This design was run with a modified .lib file in place of the original IHP SG13G2 PDK's. Gate delays, capacitances and power were changed (see the excerpt below), so these are not the results of the original IHP SG13G2. The PDK's .lef, .gds and wire RC files are unchanged.

`config.mk`:
```
export PLATFORM = ihp-sg13g2
export DESIGN_NAME = ram_nport
export DESIGN_NICKNAME = d
export VERILOG_FILES = /design/src/rtl/ram_nport_pkg.sv /design/src/rtl/ram_clear_fsm.sv /design/src/rtl/ram_nport.sv
export SDC_FILE = /design/constraint.sdc
export NUM_CORES = 1
export LEC_CHECK = 0
export ABC_AREA = 1
export BUFFER_PORTS_ARGS = -buffer_cell sg13g2_buf_2
export CORE_MARGIN = 20
export CORE_UTILIZATION = 50
export CTS_CLUSTER_DIAMETER = 30
export DETAILED_ROUTE_END_ITERATION = 12
export LIB_FILES = /design/modified/sg13g2_stdcell_typ_1p20V_25C.lib
export PLACE_DENSITY = 0.66
export SLEW_MARGIN = 20
export SYNTH_ARGS = -nofsm -noshare
export SYNTH_HDL_FRONTEND = slang
export SYNTH_SLANG_ARGS = --single-unit
```
`constraint.sdc`:
```
create_clock -name clk -period 1.2 [get_ports clk]
set_input_delay 0.18 -clock clk [delete_from_list [all_inputs] [get_ports clk]]
set_output_delay 0.18 -clock clk [all_outputs]
set_load 0.005 [all_outputs]
```
`src/rtl/ram_nport_pkg.sv`:
```
// Shared types and helpers for the N-read-port RAM and its clear sequencer.
// Latency: n/a (types and constant functions only).
// Backpressure: n/a.
package ram_nport_pkg;

  // Clear sequencer states: sweeping the array, or serving user traffic.
  typedef enum logic {
    CLEAR = 1'b0,
    IDLE  = 1'b1
  } clr_state_e;

  // Number of words addressed by an addr_w-bit address.
  function automatic int depth_of(input int addr_w);
    return 1 << addr_w;
  endfunction

endpackage

```
`src/rtl/ram_clear_fsm.sv`:
```
// Clear sequencer: sweeps CLEAR_VAL over every word after reset and on clr request.
// Latency: busy rises the cycle after clr is sampled; the sweep lasts DEPTH cycles.
// Backpressure: none; while busy the RAM ignores user writes, reads and clr.
module ram_clear_fsm
  import ram_nport_pkg::*;
#(
  parameter int ADDR_W = 4
) (
  input  logic              clk,
  input  logic              rst,
  input  logic              clr,
  output logic              clr_we,
  output logic [ADDR_W-1:0] clr_addr,
  output logic              busy
);

  localparam int DEPTH = depth_of(ADDR_W);
  // Completion is detected on the last address, not on pointer wrap.
  localparam logic [ADDR_W-1:0] LAST_ADDR = ADDR_W'(DEPTH - 1);

  clr_state_e        state_q, state_d;
  logic [ADDR_W-1:0] ptr_q, ptr_d;
  logic              busy_q, busy_d;

  // Next-state: advance the sweep pointer, or arm a new sweep on clr.
  always_comb begin
    state_d = state_q;
    ptr_d   = ptr_q;
    unique case (state_q)
      CLEAR: begin
        ptr_d = ptr_q + ADDR_W'(1);
        if (ptr_q == LAST_ADDR) begin
          state_d = IDLE;
        end
      end
      IDLE: begin
        if (clr) begin
          state_d = CLEAR;
          ptr_d   = '0;
        end
      end
      default: state_d = CLEAR;
    endcase
    busy_d = (state_d == CLEAR);
  end

  // State, pointer and busy registers; reset restarts the sweep from address 0.
  always_ff @(posedge clk or posedge rst) begin
    if (rst) begin
      state_q <= CLEAR;
      ptr_q   <= '0;
      busy_q  <= 1'b1;
    end else begin
      state_q <= state_d;
      ptr_q   <= ptr_d;
      busy_q  <= busy_d;
    end
  end

  assign clr_we   = (state_q == CLEAR);
  assign clr_addr = ptr_q;
  assign busy     = busy_q;

endmodule

```
`src/rtl/ram_nport.sv`:
```
// One-write / RD_PORTS-read synchronous RAM with hardware clear sequencer.
// Latency: 1 cycle for reads (dout/rvalid registered); writes visible the next cycle.
// Backpressure: none; busy=1 during clear, when we/re/clr are ignored.
// Build option: define RAM_NPORT_BYPASS_EN for write-first collisions (default read-first).
module ram_nport
  import ram_nport_pkg::*;
#(
  parameter int                DATA_W    = 8,
  parameter int                ADDR_W    = 4,
  parameter int                RD_PORTS  = 2,
  parameter logic [DATA_W-1:0] CLEAR_VAL = '0
) (
  input  logic                         clk,
  input  logic                         rst,
  input  logic                         we,
  input  logic [ADDR_W-1:0]            waddr,
  input  logic [DATA_W-1:0]            din,
  input  logic [RD_PORTS-1:0]          re,
  input  logic [RD_PORTS*ADDR_W-1:0]   raddr,
  output logic [RD_PORTS*DATA_W-1:0]   dout,
  output logic [RD_PORTS-1:0]          rvalid,
  input  logic                         clr,
  output logic                         busy
);

  localparam int DEPTH = depth_of(ADDR_W);

  logic [DATA_W-1:0] mem_q [DEPTH];

  logic              clr_we;
  logic [ADDR_W-1:0] clr_addr;
  logic              user_we;
  logic              mem_we;
  logic [ADDR_W-1:0] mem_waddr;
  logic [DATA_W-1:0] mem_wdat;

  ram_clear_fsm #(.ADDR_W(ADDR_W)) u_clear_fsm (
    .clk      (clk),
    .rst      (rst),
    .clr      (clr),
    .clr_we   (clr_we),
    .clr_addr (clr_addr),
    .busy     (busy)
  );

  // Write mux: the clear sweep owns the write port; user writes only when idle.
  always_comb begin
    user_we   = we & ~busy;
    mem_we    = clr_we | user_we;
    mem_waddr = waddr;
    mem_wdat  = din;
    if (clr_we) begin
      mem_waddr = clr_addr;
      mem_wdat  = CLEAR_VAL;
    end
  end

  // Storage array; contents are initialised by the clear sweep, not by reset.
  always_ff @(posedge clk) begin
    if (mem_we) begin
      mem_q[mem_waddr] <= mem_wdat;
    end
  end

  for (genvar i = 0; i < RD_PORTS; i++) begin : g_rd
    logic [ADDR_W-1:0] ra;
    logic              rd_en;
    logic [DATA_W-1:0] dout_q, dout_d;
    logic              rvalid_q, rvalid_d;

    // Read port: capture on re, otherwise hold data and drop valid.
    always_comb begin
      ra       = raddr[i*ADDR_W +: ADDR_W];
      rd_en    = re[i] & ~busy;
      rvalid_d = rd_en;
      dout_d   = dout_q;
      if (rd_en) begin
        dout_d = mem_q[ra];
`ifdef RAM_NPORT_BYPASS_EN
        if (user_we && (waddr == ra)) begin
          dout_d = din;
        end
`endif
      end
    end

    // Registered read data and valid.
    always_ff @(posedge clk or posedge rst) begin
      if (rst) begin
        dout_q   <= '0;
        rvalid_q <= 1'b0;
      end else begin
        dout_q   <= dout_d;
        rvalid_q <= rvalid_d;
      end
    end

    assign dout[i*DATA_W +: DATA_W] = dout_q;
    assign rvalid[i]                = rvalid_q;
  end

endmodule

```
`ihp-sg13g2_excerpts/config.mk`:
```
# From ihp-sg13g2/config.mk (excerpt)
# A value set with ?= is a default, which the design's own settings replace.
export DONT_USE_CELLS += \
sg13g2_lgcp_1 \
sg13g2_sighold \
sg13g2_slgcp_1 \
sg13g2_dfrbp_2
export IO_PLACER_V ?= Metal2
export IO_PLACER_H ?= Metal3
export MIN_ROUTING_LAYER    ?= Metal2
export MAX_ROUTING_LAYER    ?= Metal5
```
`ihp-sg13g2_excerpts/tech.lef`:
```
# From ihp-sg13g2/lef/sg13g2_tech.lef (excerpt)
LAYER Metal2
  TYPE ROUTING ;
  DIRECTION VERTICAL ;
  PITCH 0.48 ;
  WIDTH 0.20 ;
END Metal2
LAYER Metal3
  TYPE ROUTING ;
  DIRECTION HORIZONTAL ;
  PITCH 0.42 ;
  WIDTH 0.20 ;
END Metal3
LAYER Metal4
  TYPE ROUTING ;
  DIRECTION VERTICAL ;
  PITCH 0.48 ;
  WIDTH 0.20 ;
END Metal4
LAYER Metal5
  TYPE ROUTING ;
  DIRECTION HORIZONTAL ;
  PITCH 0.42 ;
  WIDTH 0.20 ;
END Metal5
# From ihp-sg13g2/lef/sg13g2_stdcell.lef (excerpt)
SITE CoreSite
  CLASS CORE ;
  SIZE 0.48 BY 3.78 ;
END CoreSite
```
`ihp-sg13g2_excerpts/setRC.tcl`:
```
# From ihp-sg13g2/setRC.tcl (excerpt)
# Resistance in kohm and capacitance in pF, per um of wire. Final timing uses extracted values instead.
set_layer_rc -layer Metal2 -resistance 2.53519E-03 -capacitance 1.69121E-04
set_layer_rc -layer Metal3 -resistance 1.54329E-03 -capacitance 1.82832E-04
set_layer_rc -layer Metal4 -resistance 6.31424E-04 -capacitance 1.66454E-04
set_layer_rc -layer Metal5 -resistance 6.84051E-04 -capacitance 8.57431E-05
set_wire_rc -signal -resistance 2.07259E-03 -capacitance 1.73072E-04
set_wire_rc -clock -resistance 2.48603E-03 -capacitance 1.44812E-04
```
`ihp-sg13g2_excerpts/modified/cells.lib`:
```
/* modified .lib (not the original values) */
/* An excerpt, not the whole library; the values are the modified ones that the flow read. Cells:
   for some kinds of gate, the type with the most instances after synthesis of the first run. Some
   cells of the worst setup path after synthesis of the first run are included. Some of that path's
   arcs have their delay table, with only the index points near the path's slews and loads. The
   other tables are samples, cut to their first index points. Other cells, attributes and tables are
   omitted. */
/* /design/modified/sg13g2_stdcell_typ_1p20V_25C.lib (modified) */
library (sg13g2_stdcell_typ_1p20V_25C) {
  delay_model : table_lookup;
  capacitive_load_unit (1,pf);
  leakage_power_unit : "1pW";
  time_unit : "1ns";
  voltage_unit : "1V";
  nom_voltage : 1.2;
  power_lut_template (POWER_7x7ds1) {
    variable_1 : input_transition_time;
    variable_2 : total_output_net_capacitance;
  }
  lu_table_template (TIMING_DELAY_7x7ds1) {
    variable_1 : input_net_transition;
    variable_2 : total_output_net_capacitance;
  }
  power_lut_template (passive_POWER_7x1ds1) {
    variable_1 : input_transition_time;
  }
  cell (sg13g2_a21oi_1) {
    area : 9.072;
    cell_leakage_power : 135.083;
    pin (Y) {
      direction : "output";
      function : "!((A1*A2)+B1)";
      max_capacitance : 0.3;
      timing () {
        related_pin : "A1";
        timing_sense : negative_unate;
        timing_type : combinational;
        cell_rise (TIMING_DELAY_7x7ds1) {
          index_1 ("0.0186, 0.0966, 0.174");
          index_2 ("0.001, 0.0234");
          values ( \
            "0.0497248, 0.189425", \
            "0.0770067, 0.223832", \
            "0.0919408, 0.252759" \
          );
        }
      }
    }
    pin (A1) {
      direction : "input";
      capacitance : 0.00262211;
      rise_capacitance : 0.00259775;
      fall_capacitance : 0.00264647;
    }
    pin (A2) {
      direction : "input";
      capacitance : 0.00265306;
      rise_capacitance : 0.00269336;
      fall_capacitance : 0.00261275;
    }
    pin (B1) {
      direction : "input";
      capacitance : 0.00250411;
      rise_capacitance : 0.00256546;
      fall_capacitance : 0.00244278;
    }
  }
  cell (sg13g2_buf_1) {
    area : 7.2576;
    cell_leakage_power : 102.595;
    pin (X) {
      direction : "output";
      function : "A";
      max_capacitance : 0.3;
    }
    pin (A) {
      direction : "input";
      capacitance : 0.00242183;
      rise_capacitance : 0.00245322;
      fall_capacitance : 0.00239043;
    }
  }
  cell (sg13g2_buf_16) {
    area : 45.36;
    pin (X) {
      direction : "output";
      function : "A";
      max_capacitance : 4.8;
      timing () {
        related_pin : "A";
        timing_sense : positive_unate;
        timing_type : combinational;
        cell_rise (TIMING_DELAY_7x7ds1) {
          index_1 ("0.0966, 0.174");
          index_2 ("0.001, 0.3744");
          values ( \
            "0.0758241, 0.136709", \
            "0.0956011, 0.158118" \
          );
        }
      }
    }
    pin (A) {
      direction : "input";
      capacitance : 0.0182434;
      rise_capacitance : 0.0185493;
      fall_capacitance : 0.0179375;
    }
  }
  cell (sg13g2_buf_8) {
    area : 23.5872;
    pin (X) {
      direction : "output";
      function : "A";
      max_capacitance : 2.4;
      timing () {
        related_pin : "A";
        timing_sense : positive_unate;
        timing_type : combinational;
        cell_fall (TIMING_DELAY_7x7ds1) {
          index_1 ("0.0186, 0.0966");
          index_2 ("0.001, 0.1872");
          values ( \
            "0.051063, 0.104153", \
            "0.0811604, 0.13523" \
          );
        }
      }
    }
    pin (A) {
      direction : "input";
      capacitance : 0.00916538;
      rise_capacitance : 0.00931847;
      fall_capacitance : 0.00901231;
    }
  }
  cell (sg13g2_dfrbpq_1) {
    area : 48.9888;
    cell_leakage_power : 500.306;
    pin (Q) {
      direction : "output";
      function : "IQ";
      max_capacitance : 0.3;
      timing () {
        related_pin : "CLK";
        timing_sense : non_unate;
        timing_type : rising_edge;
        cell_rise (TIMING_DELAY_7x7ds1) {
          index_1 ("0.0186, 0.0966");
          index_2 ("0.001, 0.0234, 0.039");
          values ( \
            "0.223526, 0.316825, 0.378767", \
            "0.277253, 0.371374, 0.433482" \
          );
        }
      }
    }
    pin (CLK) {
      direction : "input";
      capacitance : 0.00218805;
      rise_capacitance : 0.00234579;
      fall_capacitance : 0.00200402;
      internal_power () {
        rise_power (passive_POWER_7x1ds1) {
          index_1 ("0.0186, 0.0966, 0.174");
          values ( \
            "0.00751182, 0.00724914, 0.00726709" \
          );
        }
      }
    }
    pin (D) {
      direction : "input";
      capacitance : 0.0011215;
      rise_capacitance : 0.00111353;
      fall_capacitance : 0.00112948;
    }
    pin (RESET_B) {
      direction : "input";
      capacitance : 0.00401846;
      rise_capacitance : 0.00402631;
      fall_capacitance : 0.00401192;
    }
    ff (IQ,IQN) {
      clear : "RESET_B'";
      clocked_on : "CLK";
      next_state : "D";
    }
  }
  cell (sg13g2_inv_1) {
    area : 5.4432;
    cell_leakage_power : 41.5821;
    pin (Y) {
      direction : "output";
      function : "!(A)";
      max_capacitance : 0.3;
    }
    pin (A) {
      direction : "input";
      capacitance : 0.0029248;
      rise_capacitance : 0.00297758;
      fall_capacitance : 0.00287202;
    }
  }
  cell (sg13g2_inv_2) {
    area : 7.2576;
    pin (Y) {
      direction : "output";
      function : "!(A)";
      max_capacitance : 0.6;
      timing () {
        related_pin : "A";
        timing_sense : negative_unate;
        timing_type : combinational;
        cell_rise (TIMING_DELAY_7x7ds1) {
          index_1 ("0.0186, 0.0966");
          index_2 ("0.001, 0.0468, 0.078");
          values ( \
            "0.0141266, 0.0665987, 0.100764", \
            "0.0265942, 0.100106, 0.135641" \
          );
        }
      }
    }
    pin (A) {
      direction : "input";
      capacitance : 0.00578838;
      rise_capacitance : 0.00589193;
      fall_capacitance : 0.00568482;
    }
  }
  cell (sg13g2_nand2_1) {
    area : 7.2576;
    cell_leakage_power : 53.6221;
    pin (Y) {
      direction : "output";
      function : "!(A*B)";
      max_capacitance : 0.3;
      timing () {
        related_pin : "B";
        timing_sense : negative_unate;
        timing_type : combinational;
        cell_fall (TIMING_DELAY_7x7ds1) {
          index_1 ("0.0966, 0.174");
          index_2 ("0.001, 0.0234");
          values ( \
            "0.0549188, 0.151855", \
            "0.0680535, 0.18065" \
          );
        }
      }
      internal_power () {
        related_pin : "B";
        rise_power (POWER_7x7ds1) {
          index_1 ("0.0186, 0.0966");
          index_2 ("0.001, 0.0234, 0.039");
          values ( \
            "0.00130434, 0.001403, 0.00138649", \
            "0.00120234, 0.00131197, 0.00131545" \
          );
        }
      }
    }
    pin (A) {
      direction : "input";
      capacitance : 0.00300137;
      rise_capacitance : 0.00304475;
      fall_capacitance : 0.00295799;
    }
    pin (B) {
      direction : "input";
      capacitance : 0.00309724;
      rise_capacitance : 0.00321987;
      fall_capacitance : 0.00297461;
    }
  }
  cell (sg13g2_nand2_2) {
    area : 10.8864;
    pin (Y) {
      direction : "output";
      function : "!(A*B)";
      max_capacitance : 0.6;
      timing () {
        related_pin : "A";
        timing_sense : negative_unate;
        timing_type : combinational;
        cell_fall (TIMING_DELAY_7x7ds1) {
          index_1 ("0.0186, 0.0966");
          index_2 ("0.001, 0.0468");
          values ( \
            "0.0255383, 0.118208", \
            "0.0447711, 0.156294" \
          );
        }
      }
    }
    pin (A) {
      direction : "input";
      capacitance : 0.00581528;
      rise_capacitance : 0.00591159;
      fall_capacitance : 0.00571899;
    }
    pin (B) {
      direction : "input";
      capacitance : 0.00594166;
      rise_capacitance : 0.0061904;
      fall_capacitance : 0.00569291;
    }
  }
  cell (sg13g2_nor2_1) {
    area : 7.2576;
    cell_leakage_power : 67.168;
    pin (Y) {
      direction : "output";
      function : "!(A+B)";
      max_capacitance : 0.3;
      timing () {
        related_pin : "A";
        timing_sense : negative_unate;
        timing_type : combinational;
        cell_rise (TIMING_DELAY_7x7ds1) {
          index_1 ("0.0186, 0.0966");
          index_2 ("0.001, 0.0234");
          values ( \
            "0.0549517, 0.226521", \
            "0.0859499, 0.267292" \
          );
        }
      }
    }
    pin (A) {
      direction : "input";
      capacitance : 0.00310149;
      rise_capacitance : 0.00307242;
      fall_capacitance : 0.00313056;
    }
    pin (B) {
      direction : "input";
      capacitance : 0.00297744;
      rise_capacitance : 0.00305263;
      fall_capacitance : 0.00290225;
    }
  }
  cell (sg13g2_o21ai_1) {
    area : 9.072;
    cell_leakage_power : 113.976;
    pin (Y) {
      direction : "output";
      function : "!((A1+A2)*B1)";
      max_capacitance : 0.3;
      timing () {
        related_pin : "A2";
        timing_sense : negative_unate;
        timing_type : combinational;
        cell_rise (TIMING_DELAY_7x7ds1) {
          index_1 ("0.0186, 0.0966");
          index_2 ("0.001, 0.0234");
          values ( \
            "0.0643322, 0.238", \
            "0.0966871, 0.277191" \
          );
        }
      }
      internal_power () {
        related_pin : "B1";
        rise_power (POWER_7x7ds1) {
          index_1 ("0.0186, 0.0966, 0.174");
          index_2 ("0.001, 0.0234");
          values ( \
            "0.00139817, 0.00182217", \
            "0.00127155, 0.00162731", \
            "0.00139397, 0.00150788" \
          );
        }
      }
    }
    pin (A1) {
      direction : "input";
      capacitance : 0.00330412;
      rise_capacitance : 0.0033949;
      fall_capacitance : 0.00321334;
    }
    pin (A2) {
      direction : "input";
      capacitance : 0.00327379;
      rise_capacitance : 0.00345699;
      fall_capacitance : 0.00309059;
    }
    pin (B1) {
      direction : "input";
      capacitance : 0.00314544;
      rise_capacitance : 0.00323363;
      fall_capacitance : 0.00305725;
    }
  }
  cell (sg13g2_tiehi) {
    area : 7.2576;
    cell_leakage_power : 70.26;
    pin (L_HI) {
      direction : "output";
      function : "1";
    }
  }
}
```
Results with the modified .lib:
Word-level counts from Yosys, hierarchy flattened
Memory sizes are Yosys's and may differ from the RTL's. A register that Yosys moved wholly into a read port is not among the register bits.
Index checks and enable logic that the tools add are counted.
- register bits after elaboration: 8
- RAM bits: 128
- bits of input ports: 26
- output and inout bits: 19
- word-level logic and storage cells: 25
- memories kept: 1
- add/subtract/negate cells: 1
- equal/unequal tests: 2
- muxes and demuxes: 9
- bitwise operators: 7
- memory list (memory ; words ; bits a word ; read ports ; clocked after Yosys merged registers in ; write ports ; RTL line ; text):
    mem_q ; 16 ; 8 ; 2 ; 2 ; 1 ; ram_nport.sv:28 ; logic [DATA_W-1:0] mem_q [DEPTH];
- operators with widths (operator ; count):
    two-way mux 4 bit ; 2
    two-way mux 8 bit ; 1
    one-hot mux 4 bit (2 select lines) ; 1
    adder 4 x 1 -> 4 bit, second input constant ; 1
    equality test 4 bit, second input constant ; 1
    two-way mux 1 bit ; 4
    bitwise AND 1 bit ; 3
    NOT 1 bit ; 3
    != test 2 bit, second input constant ; 1
    one-hot mux 1 bit (2 select lines) ; 1
    OR 1 bit ; 1

Longest topological paths before layout
Gate-level depths: netlist of the first run.
- depth after elaboration: 5
- gate-level depth with buffers: 13
- gate-level depth less buffers: 11

Modules after synthesis
Synthesis of the first run repeated with hierarchy kept, for this count alone.
- cell total of the unflattened synthesis: 1229
- area, all modules: 16052.0 µm²
- modules (own cells, without submodules) (module ; instances ; cells an instance ; area each (µm²) ; sequential area each (µm²)):
    ram_nport ; 1 ; 1195 ; 15551.2 ; 7152.4
    ram_clear_fsm ; 1 ; 34 ; 500.8 ; 293.9

Least setup slack after synthesis of the first run
Ideal clock, no wire load.
- path kind: register -> register
- start point: register u_clear_fsm.state_q
- end point: memory mem_q[0][7]
- data arrival time: 0.925 ns
- slack: 0.090 ns
- cell stages (with the launch flop): 11
- buffers on the path: 2
- period minus slack after synthesis: 1.110 ns
- path through: dfrbpq_1 -> buf_16 -> inv_16 -> o21ai_1 -> nand2_1 -> inv_2 -> nand2_2 -> inv_4 -> nand2_2 -> buf_8 -> o21ai_1
- cells in the longest elaborated chain, start to end: 4
- elaborated cells between the ends (all ways): 6
- those cells by class: mux (4); bitwise (2)
- RTL lines (item ; RTL line ; text):
    start: declaration ; ram_clear_fsm.sv:21 ; clr_state_e state_q, state_d;
    start signal: assignment ; ram_clear_fsm.sv:54 ; state_q <= state_d;
    NOT 1 bit ; ram_clear_fsm.sv:60 ; assign clr_we = (state_q == CLEAR);
    OR 1 bit ; ram_nport.sv:49 ; mem_we = clr_we | user_we;
    two-way mux 1 bit ; ram_nport.sv:60 ; if (mem_we) begin
    two-way mux 1 bit (not written as such) ; ram_nport.sv:61 ; mem_q[mem_waddr] <= mem_wdat;
    end: declaration ; ram_nport.sv:28 ;
Several ways; a longest one is shown, not always the timed one.

Worst setup path after layout of the first run
- start point: register u_clear_fsm.state_q
- end point: memory mem_q[8][5]
Same word-level chain as after synthesis.

The excerpt's cells in the synthesized netlist of the first run
- cells by type (cell ; count ; area (µm²)):
    nand2_1 ; 515 ; 3737.7
    dfrbpq_1 ; 152 ; 7446.3
    o21ai_1 ; 135 ; 1224.7
    inv_1 ; 86 ; 468.1
    buf_1 ; 36 ; 261.3
    nand2_2 ; 21 ; 228.6
    buf_8 ; 12 ; 283.0
    inv_2 ; 8 ; 58.1
    a21oi_1 ; 3 ; 27.2
    nor2_1 ; 3 ; 21.8
    buf_16 ; 1 ; 45.4
    tiehi ; 1 ; 7.3
    types not in the excerpt (8) ; 248 ; 2340.6
    all cells ; 1221 ; 16150.0

Worst setup path after synthesis of the first run, arc by arc
Ideal clock, no wire load.
- path kind: register -> register
- clock arrival at the launching flip-flop: 0.0000 ns
- arc by arc (cell ; pins ; edge in and out ; input transition (ns) ; output load (pF) ; arc delay (ns)):
    dfrbpq_1 ; CLK -> Q ; rise -> rise ; 0.0000 ; 0.0186 ; 0.2837
    buf_16 ; A -> X ; rise -> rise ; 0.1208 ; 0.0672 ; 0.0929
    inv_16 ; A -> Y ; rise -> fall ; 0.0283 ; 0.0322 ; 0.0205
    o21ai_1 ; A2 -> Y ; fall -> rise ; 0.0123 ; 0.0062 ; 0.1019
    nand2_1 ; B -> Y ; rise -> fall ; 0.1060 ; 0.0057 ; 0.0772
    inv_2 ; A -> Y ; fall -> rise ; 0.0492 ; 0.0118 ; 0.0334
    nand2_2 ; A -> Y ; rise -> fall ; 0.0290 ; 0.0112 ; 0.0494
    inv_4 ; A -> Y ; fall -> rise ; 0.0461 ; 0.0236 ; 0.0322
    nand2_2 ; A -> Y ; rise -> fall ; 0.0285 ; 0.0268 ; 0.0815
    buf_8 ; A -> X ; fall -> fall ; 0.0837 ; 0.0306 ; 0.0848
    o21ai_1 ; A2 -> Y ; fall -> rise ; 0.0236 ; 0.0011 ; 0.0673
- data arrival time: 0.9245 ns
- data required time: 1.0144 ns
- slack: 0.0898 ns

Results with the modified .lib:
==> results of run 1 <==
[metal layers]
layer   global-route usage  wire (µm)  vias up
Metal1                   -          -     4572
Metal2              0.2537      18610     3945
Metal3              0.1801      18080      307
Metal4            0.002478       2248        6
Metal5                   0         51        -
[worst paths after layout]
path                                endpoint                start  slack (ns)
max                              mem_q[8][5]  u_clear_fsm.state_q       -0.05
min reg2reg                g_rd[0].dout_q[3]    g_rd[0].dout_q[3]        0.37
min in group asynchronous  g_rd[0].dout_q[1]                  rst        0.19
min                         g_rd[1].rvalid_q                re[1]        0.06
max reg2reg                      mem_q[8][5]  u_clear_fsm.state_q       -0.05
max in group asynchronous   u_clear_fsm.busy                  rst        0.77
[layout make-up]
cell class / count / area, µm²
Tie cell: 128 / 929.0
Multi-Input combinational cell: 890 / 7205
Inverter: 99 / 604.2
Timing Repair Buffer: 246 / 2843
Fill cell: 1646 / 10620
Sequential cell: 152 / 7448
Clock buffer: 57 / 1562
[cells in the mapped netlist (all sizes together)]
master,n
nand2,536
tiehi,1
nor2,3
inv,99
buf,79
nand3,196
a21oi,4
a21o,1
o21ai,135
nand2b,15
dfrbpq,152
[repair_timing]
item | CTS | global route
setup endpoints to repair | 48 | 124
pin swaps | 6 | 9
gates resized for setup | 17 | 48
setup buffers | 12 | 14
[flip-flops by register name, indices dropped and copies added (netlist names)]
register and cells:
g_rd.rvalid_q 2, u_clear_fsm.state_q 1, u_clear_fsm.clr_addr 4, g_rd.dout_q 16
u_clear_fsm.busy 1, mem_q 128
[kinds of logic after synthesis]
group / synth area share
simple gates: 0.3655
buf+inv: 0.09381
flops: 0.4611
compound gates: 0.07920
other cells: 0.0004494
[placed cells by master, fill, tap and decap left out]
cell type  instances
nand2_1          510
nand3_1          196
dfrbpq_1         151
o21ai_1          135
tiehi            128
buf_1             95
buf_2             89
inv_1             86
buf_8             69
buf_4             32
nand2_2           26
buf_16            18
nand2b_1          14
inv_2              8
inv_4              4
a21oi_1            3
nor2_1             3
inv_16             1
a21o_1             1
a21oi_2            1
nand2b_2           1
dfrbpq_2           1
[tightest hold or removal path, stage by stage]
cell and delay, ns:
buf_2 0.04, nand2_1 0.05, inv_1 0.03
[metrics by stage]
| stage | setup slack (ns) | instance area, µm² | hold WS (ns) | power (µW) |
|---|---|---|---|---|
| 3_3_place_gp | -0.001184 | 18370 | 0.3654 | 11600 |
| 6_report | -0.04673 | 20590 | 0.06022 | 18250 |
| 4_1_cts | -0.04909 | 20170 | 0.03312 | 17690 |
| 3_5_place_dp | -0.1499 | 18380 | 0.3653 | 11720 |
| 2_1_floorplan | 0.08983 | 17070 | 0.3536 | 9897 |
| 5_1_grt | -0.1305 | 20590 | 0.04075 | 19280 |
[power groups by stage]
stage                     clock network [µW]  logic, µW  registers [µW]
after detailed placement                   0       4760            6960
after CTS                               5680       5070            6940
after global routing                    5910       6290            7070
final                                   5660       5650            6940
after floorplan                            0       3170            6730
after global placement                     0       4660            6950
==> metrics.md, run 1 <==
| Metric | Value |
|---|---|
| Number of cells on the worst hold path | `3` |
| Remaining global-route overflow | `0` |
| Horizontal extent of the die | `219.7 µm` |
| Effective utilization at floorplan | `0.5174` |
| Initial antenna violation count | `0` |
| Clk Latency, worst-skew pair | `0.30 ns` |
| Combinational power share | `0.310` |
| Final Hold Viols | `0` |
| Die Y-Extent | `219.7 µm` |
| Number of diodes added for antenna fixing | `0` |
| Placed insts | `1490` |
| Number of flip-flops and latches in the synthesized netlist | `152` |
| Worst-case clock buffer depth | `3` |
| Clock input transition at the sequential cells of the worst setup and hold paths | `0.02 ns` |
| Well-tap cell count | `0` |
| Final estimated routing congestion in global placement | `0.5115` |
| Hold Crit Class | `input pin to register` |
| TritonCTS Buffers | `49` |
| Cell taking the most area after synthesis | `dfrbpq_1` |
| Cell Area, Synth | `16150 µm²` |
| Global-route wire length before repair | `58460 µm` |
| Cell at the slowest stage of the critical path | `dfrbpq_2` |
| Via count of the routed design | `8830` |
| Number of routed nets with antenna violations | `0` |
| Relative contribution of the clock network to total power | `0.310` |
| Cell-by-cell trace of the critical path | `buf_8 > inv_16 > o21ai_1 > nand2_1 > inv_2 > nand2_2 > inv_4 > nand2_2 > buf_1 > buf_8 > o21ai_1` |
| Relative area change from synthesis to final layout | `27.50%` |
| Critical Path Max Stage Delay | `0.26 ns` |
| Largest delay share family, worst path | `buffers and inverters` |
| Root cell of the clock tree | `buf_8` |
| Non-filler cells, final | `1572` |
| Pins over their fanout limit | `1` |
| Violations in the final reports | `fanout limit, setup timing` |
| Initial DRC count | `542` |
| Critical path data required time | `1.31 ns` |
| I/O Buffers | `44` |
| Final wirelength | `38990 µm` |
| Detailed-router iteration count before antenna repair | `4` |
| Post-route setup slack | `-0.04673 ns` |
| RSZ-0062 raised after global routing | `yes` |
| Number of stages on the worst setup path | `11` |
| Worst EP arrival | `1.36 ns` |
| Startpoint type of the worst setup path | `register` |
| Internal power component | `12330 µW` |
| Result of the run | `complete, but fails checks` |
| Clock Skews | `0.007061 ns` |
| Areal power density over the cells | `886.5 nW/µm²` |
| Top post-synthesis cells by area | `dfrbpq_1 (46%), nand2_1 (23%), nand3_1 (11%), o21ai_1 (7.6%), inv_1 (2.9%)` |
| I/O pin total | `45` |
| Die ar. | `48280 µm²` |
| Final clock period utilization by the worst path | `1.039` |
| Fmax | `802.1 MHz` |
| Sequential element share of the synthesized area | `0.4611` |
| Pin count of the biggest net entering global routing | `17` |
| Fraction of power spent switching nets | `0.3245` |
| Crit Path Class | `register to register` |
| Number of clock sinks | `152` |
| Critical path fanouts, max | `7` |
| Post-DP HPWL | `29710 µm` |
| Number of levels the H-tree was split into | `5` |
| Vias in the first global route | `8806` |
| Number of placement rows | `46` |
| Total Nets Final | `1592` |
| Post-route DRC violation count | `0` |
| Number of hold-repair buffers added at the cts stage | `0` |
| Final setup TNS | `-0.3186 ns` |
| Relative slew margins | `0.9115` |
| Power share of the sequential group | `0.380` |
| Synth Instances | `1221` |
| YS warnings | `1` |
| Count of final setup violators | `17` |
| Max-slew violations | `0` |
| Mapped Avg Cell Area | `13.23 µm²` |
| Net load switching power | `5923 µW` |
| Count of maximum capacitance violations | `0` |
| Drt via density | `5.617` |
| Maximum VDD drop | `26.41 mV` |
| Clock tree from TritonCTS | `built` |
| Clock period minus final worst setup slack | `1.247 ns` |
| Slew of the pin with the lowest slew margin | `0.2220 ns` |
| Share of cells above drive strength 1 | `0.1590` |
| Buf/Inv on CP | `6` |
| Kind of capture point of the worst setup path | `register` |
| Core footprint | `31210 µm²` |
| Leakage power summed over all cells | `0.8545 µW` |
| Global-route usage over all layers | `0.1071` |
| Synth top area share | `0.4611` |
| Synth unique cells | `20` |
| Core utilization of the finished layout | `0.6597` |
| FF-to-FF path depth | `11` |
| WL per Instance | `24.80 µm` |
Power figures use the tool's default switching activity.
==> run 2, diff against run 1 <==
Settings changed: SYNTH_HIERARCHICAL from default to 1.
Results with the modified .lib:
==> run 2 against run 1 <==
  * The flow finishes with violations (fanout limit)
  * Cell count fell by 1.5%
  * Synthesized cell count increased by 0.66%
  * Combinational power down 14%
  * Hold slack got worse by 0.010 ns
  * First-iteration DRC count down 21%
  * Clock power about the same
  * Sequential share of layout area up 1.3 points
  * Total power shrank 3.0%
  * Sequential cell count unchanged
==> metrics.md, run 2 <==
| Metric | Value |
|---|---|
| Result of the run | `complete, but fails checks` |
| Violations in the final reports | `fanout limit` |
| Die Y-Extent | `219.2 µm` |
| Number of routed nets with antenna violations | `0` |
| Number of cells on the worst hold path | `3` |
| Synth unique cells | `16` |
| Hold Crit Class | `input pin to register` |
| Clock Skews | `0.007944 ns` |
| Horizontal extent of the die | `219.2 µm` |
| Worst setup timing slack at the placement stage | `-0.03452 ns` |
| Routed length on Metal3 | `18090 µm` |
| Commonest non-fill, non-tap cell in the layout | `nand2_1` |
| Timing startpoint of the critical path | `u_clear_fsm/state_q` |
| Critical Path Max Stage Delay | `0.26 ns` |
| Initial DRC count | `430` |
| Areal power density over the cells | `891.9 nW/µm²` |
| Placed inst area | `18050 µm²` |
| Worst EP arrival | `1.31 ns` |
| Vias in the first global route | `8598` |
| Remaining global-route overflow | `0` |
| Startpoint type of the worst setup path | `register` |
| Critical path fanouts, max | `7` |
| Pins over their fanout limit | `1` |
| Number of hold-repair buffers added at the cts stage | `0` |
| Maximum VDD drop | `35.52 mV` |
| Clk Latency, worst-skew pair | `0.30 ns` |
| Critical path data required time | `1.32 ns` |
| Post-layout power | `17700 µW` |
| Total Nets Final | `1568` |
| Post-route DRC violation count | `0` |
| Final wirelength | `37670 µm` |
| Reg-to-reg slack, setup | `0.002 ns` |
| Count of maximum capacitance violations | `0` |
| Post-DP HPWL | `29400 µm` |
| I/O pin total | `45` |
| Initial antenna violation count | `0` |
| Synth Instances | `1229` |
| Final Hold Viols | `0` |
| Worst-case clock buffer depth | `3` |
| Uppermost routed layer | `Metal5` |
| Relative slew margins | `0.8960` |
| Non-filler cells, final | `1548` |
| RSZ-0062 raised after global routing | `yes` |
| Terminus of the critical flop-to-flop path | `mem_q[3][6]` |
| Fmax | `834.7 MHz` |
| Cell Area, Synth | `16050 µm²` |
| Global-route usage over all layers | `0.1044` |
| Mapped Avg Cell Area | `13.06 µm²` |
| Global-route wire length before repair | `57310 µm` |
| Number of placement rows | `46` |
| Effective utilization at floorplan | `0.5170` |
| TritonCTS Buffers | `49` |
| Routed length on Metal2 | `18120 µm` |
| Number of flip-flops and latches in the synthesized netlist | `152` |
| Most common cell in the synthesized netlist | `nand2_1` |
| Clock input transition at the sequential cells of the worst setup and hold paths | `0.02 ns` |
| Commonest non-fill, non-tap cells in the layout | `nand2_1 (507), nand3_1 (210), dfrbpq_1 (152)` |
| Crit path to | `mem_q[3][6]` |
| Well-tap cell count | `0` |
| Slew of the pin with the lowest slew margin | `0.2607 ns` |
| Clock period minus final worst setup slack | `1.198 ns` |
| Clock tree from TritonCTS | `built` |
| Final clock period utilization by the worst path | `0.9983` |
| Core utilization of the finished layout | `0.6393` |
| List of most frequent post-synthesis cells | `nand2_1 (509), nand3_1 (210), dfrbpq_1 (152)` |
| Flip-flop count of the largest register, all copies and words added | `128` |
| Cell taking the most area after synthesis | `dfrbpq_1` |
| Critical R2R Launch | `u_clear_fsm/state_q` |
| Pin count of the biggest net entering global routing | `17` |
| Top FF cell, synth | `dfrbpq_1` |
| Area of all placed cells without fillers | `19850 µm²` |
| I/O Buffers | `44` |
| Leakage power summed over all cells | `0.8759 µW` |
| YS warnings | `4` |
| Kind of capture point of the worst setup path | `register` |
| Placed insts | `1481` |
| Top post-synthesis cells by area | `dfrbpq_1 (46%), nand2_1 (23%), nand3_1 (12%), o21ai_1 (7.5%), inv_1 (3.4%)` |
| Number of fill cells | `1705` |
| Drt via density | `5.607` |
| Register ranked first by flip-flop count | `mem_q` |
| Synth top area share | `0.4639` |
| Final estimated routing congestion in global placement | `0.5353` |
| Post-route setup slack | `0.001982 ns` |
| Number of clock sinks | `152` |
| Max-slew violations | `0` |
| Via count of the routed design | `8679` |
| Number of levels the H-tree was split into | `5` |
| Sequential element share of the synthesized area | `0.4639` |
| Relative area change from synthesis to final layout | `23.65%` |
| Core footprint | `31050 µm²` |
| Cell at the slowest stage of the critical path | `dfrbpq_1` |
| Wire length on Metal4 | `1367 µm` |
| Number of diodes added for antenna fixing | `0` |
| WL per Instance | `24.33 µm` |
| Root cell of the clock tree | `buf_8` |
| FF-to-FF path depth | `10` |
| Detailed-router iteration count before antenna repair | `5` |
| Crit Path Class | `register to register` |
| Share of cells above drive strength 1 | `0.1337` |
| Die ar. | `48040 µm²` |
| Cell-by-cell trace of the critical path | `inv_2 > buf_1 > nand2b_1 > nand2b_2 > inv_1 > nand3_1 > inv_2 > nand2_2 > buf_1 > o21ai_1` |
| Count of final setup violators | `0` |
==> run 2: cell types whose count changed in the layout (fill, tap and decap cells not counted), moves of 5 or more <==
cell / before / now
buf_4: 32 / 24
buf_8: 69 / 46
buf_1: 95 / 100
nand2_2: 26 / 19
inv_1: 86 / 97
nand3_1: 196 / 210
==> run 2: per-stage QoR <==
stage / TNS (ns) / hold slack, ns
after floorplan: 0 / 0.3173
after global placement: -0.1006 / 0.3556
after detailed placement: -0.3913 / 0.3532
after CTS: -0.007955 / 0.02990
after global routing: -4.407 / 0.03796
final: 0 / 0.04994
==> run 2: cell families after synthesis <==
group / count (synthesis) / share of synthesized area
and+or+nand+nor: 754 / 0.3702
DFF: 152 / 0.4639
buffers and inverters: 189 / 0.09009
AOI/OAI and AO/OA: 133 / 0.07539
other: 1 / 0.0004521
==> run 2: worst min path at each step <==
stage	start	endpoint	slack, ns
global route	re[1]	g_rd[1].rvalid_q	0.04
floorplan	clr	u_clear_fsm/clr_addr[2]	0.32
global placement	re[1]	g_rd[1].rvalid_q	0.36
CTS	re[1]	g_rd[1].rvalid_q	0.03
detailed placement	re[1]	g_rd[1].rvalid_q	0.35
finish	re[1]	g_rd[1].rvalid_q	0.05
==> run 2: cell type report <==
cell class | count | area (µm²) | share of cell area
sequential | 152 | 7446 | 0.3752
multi-input combinational | 887 | 7180 | 0.3617
timing repair buffer | 216 | 2112 | 0.1064
clock buffer | 57 | 1562 | 0.07871
tie | 128 | 929.0 | 0.04681
inverter | 108 | 618.7 | 0.03117
==> run 2: repair_timing <==
item	in CTS	in global routing
setup buffers	1	9
gates resized for setup	8	26
pin swaps	5	13
setup endpoints to repair	67	128
==> run 2: critical path: cells and delay by family (launching register included) <==
family	cells	cell delay, ns
DFF	1	0.26
and+or+nand+nor	4	0.30
AOI/OAI and AO/OA	1	0.10
buffers and inverters	5	0.34
==> run 2: routing by layer <==
metal,up-vias,GRT usage
Metal1,4528,-
Metal2,3904,0.2416
Metal3,236,0.1801
Metal4,11,0.002388
Metal5,-,0
==> run 2: power by group <==
| part | switching (µW) | internal, µW |
|---|---|---|
| Clock | 1740 | 3900 |
| Combinational | 3280 | 1600 |
| Sequential | 803 | 6380 |
| Total | 5820 | 11900 |
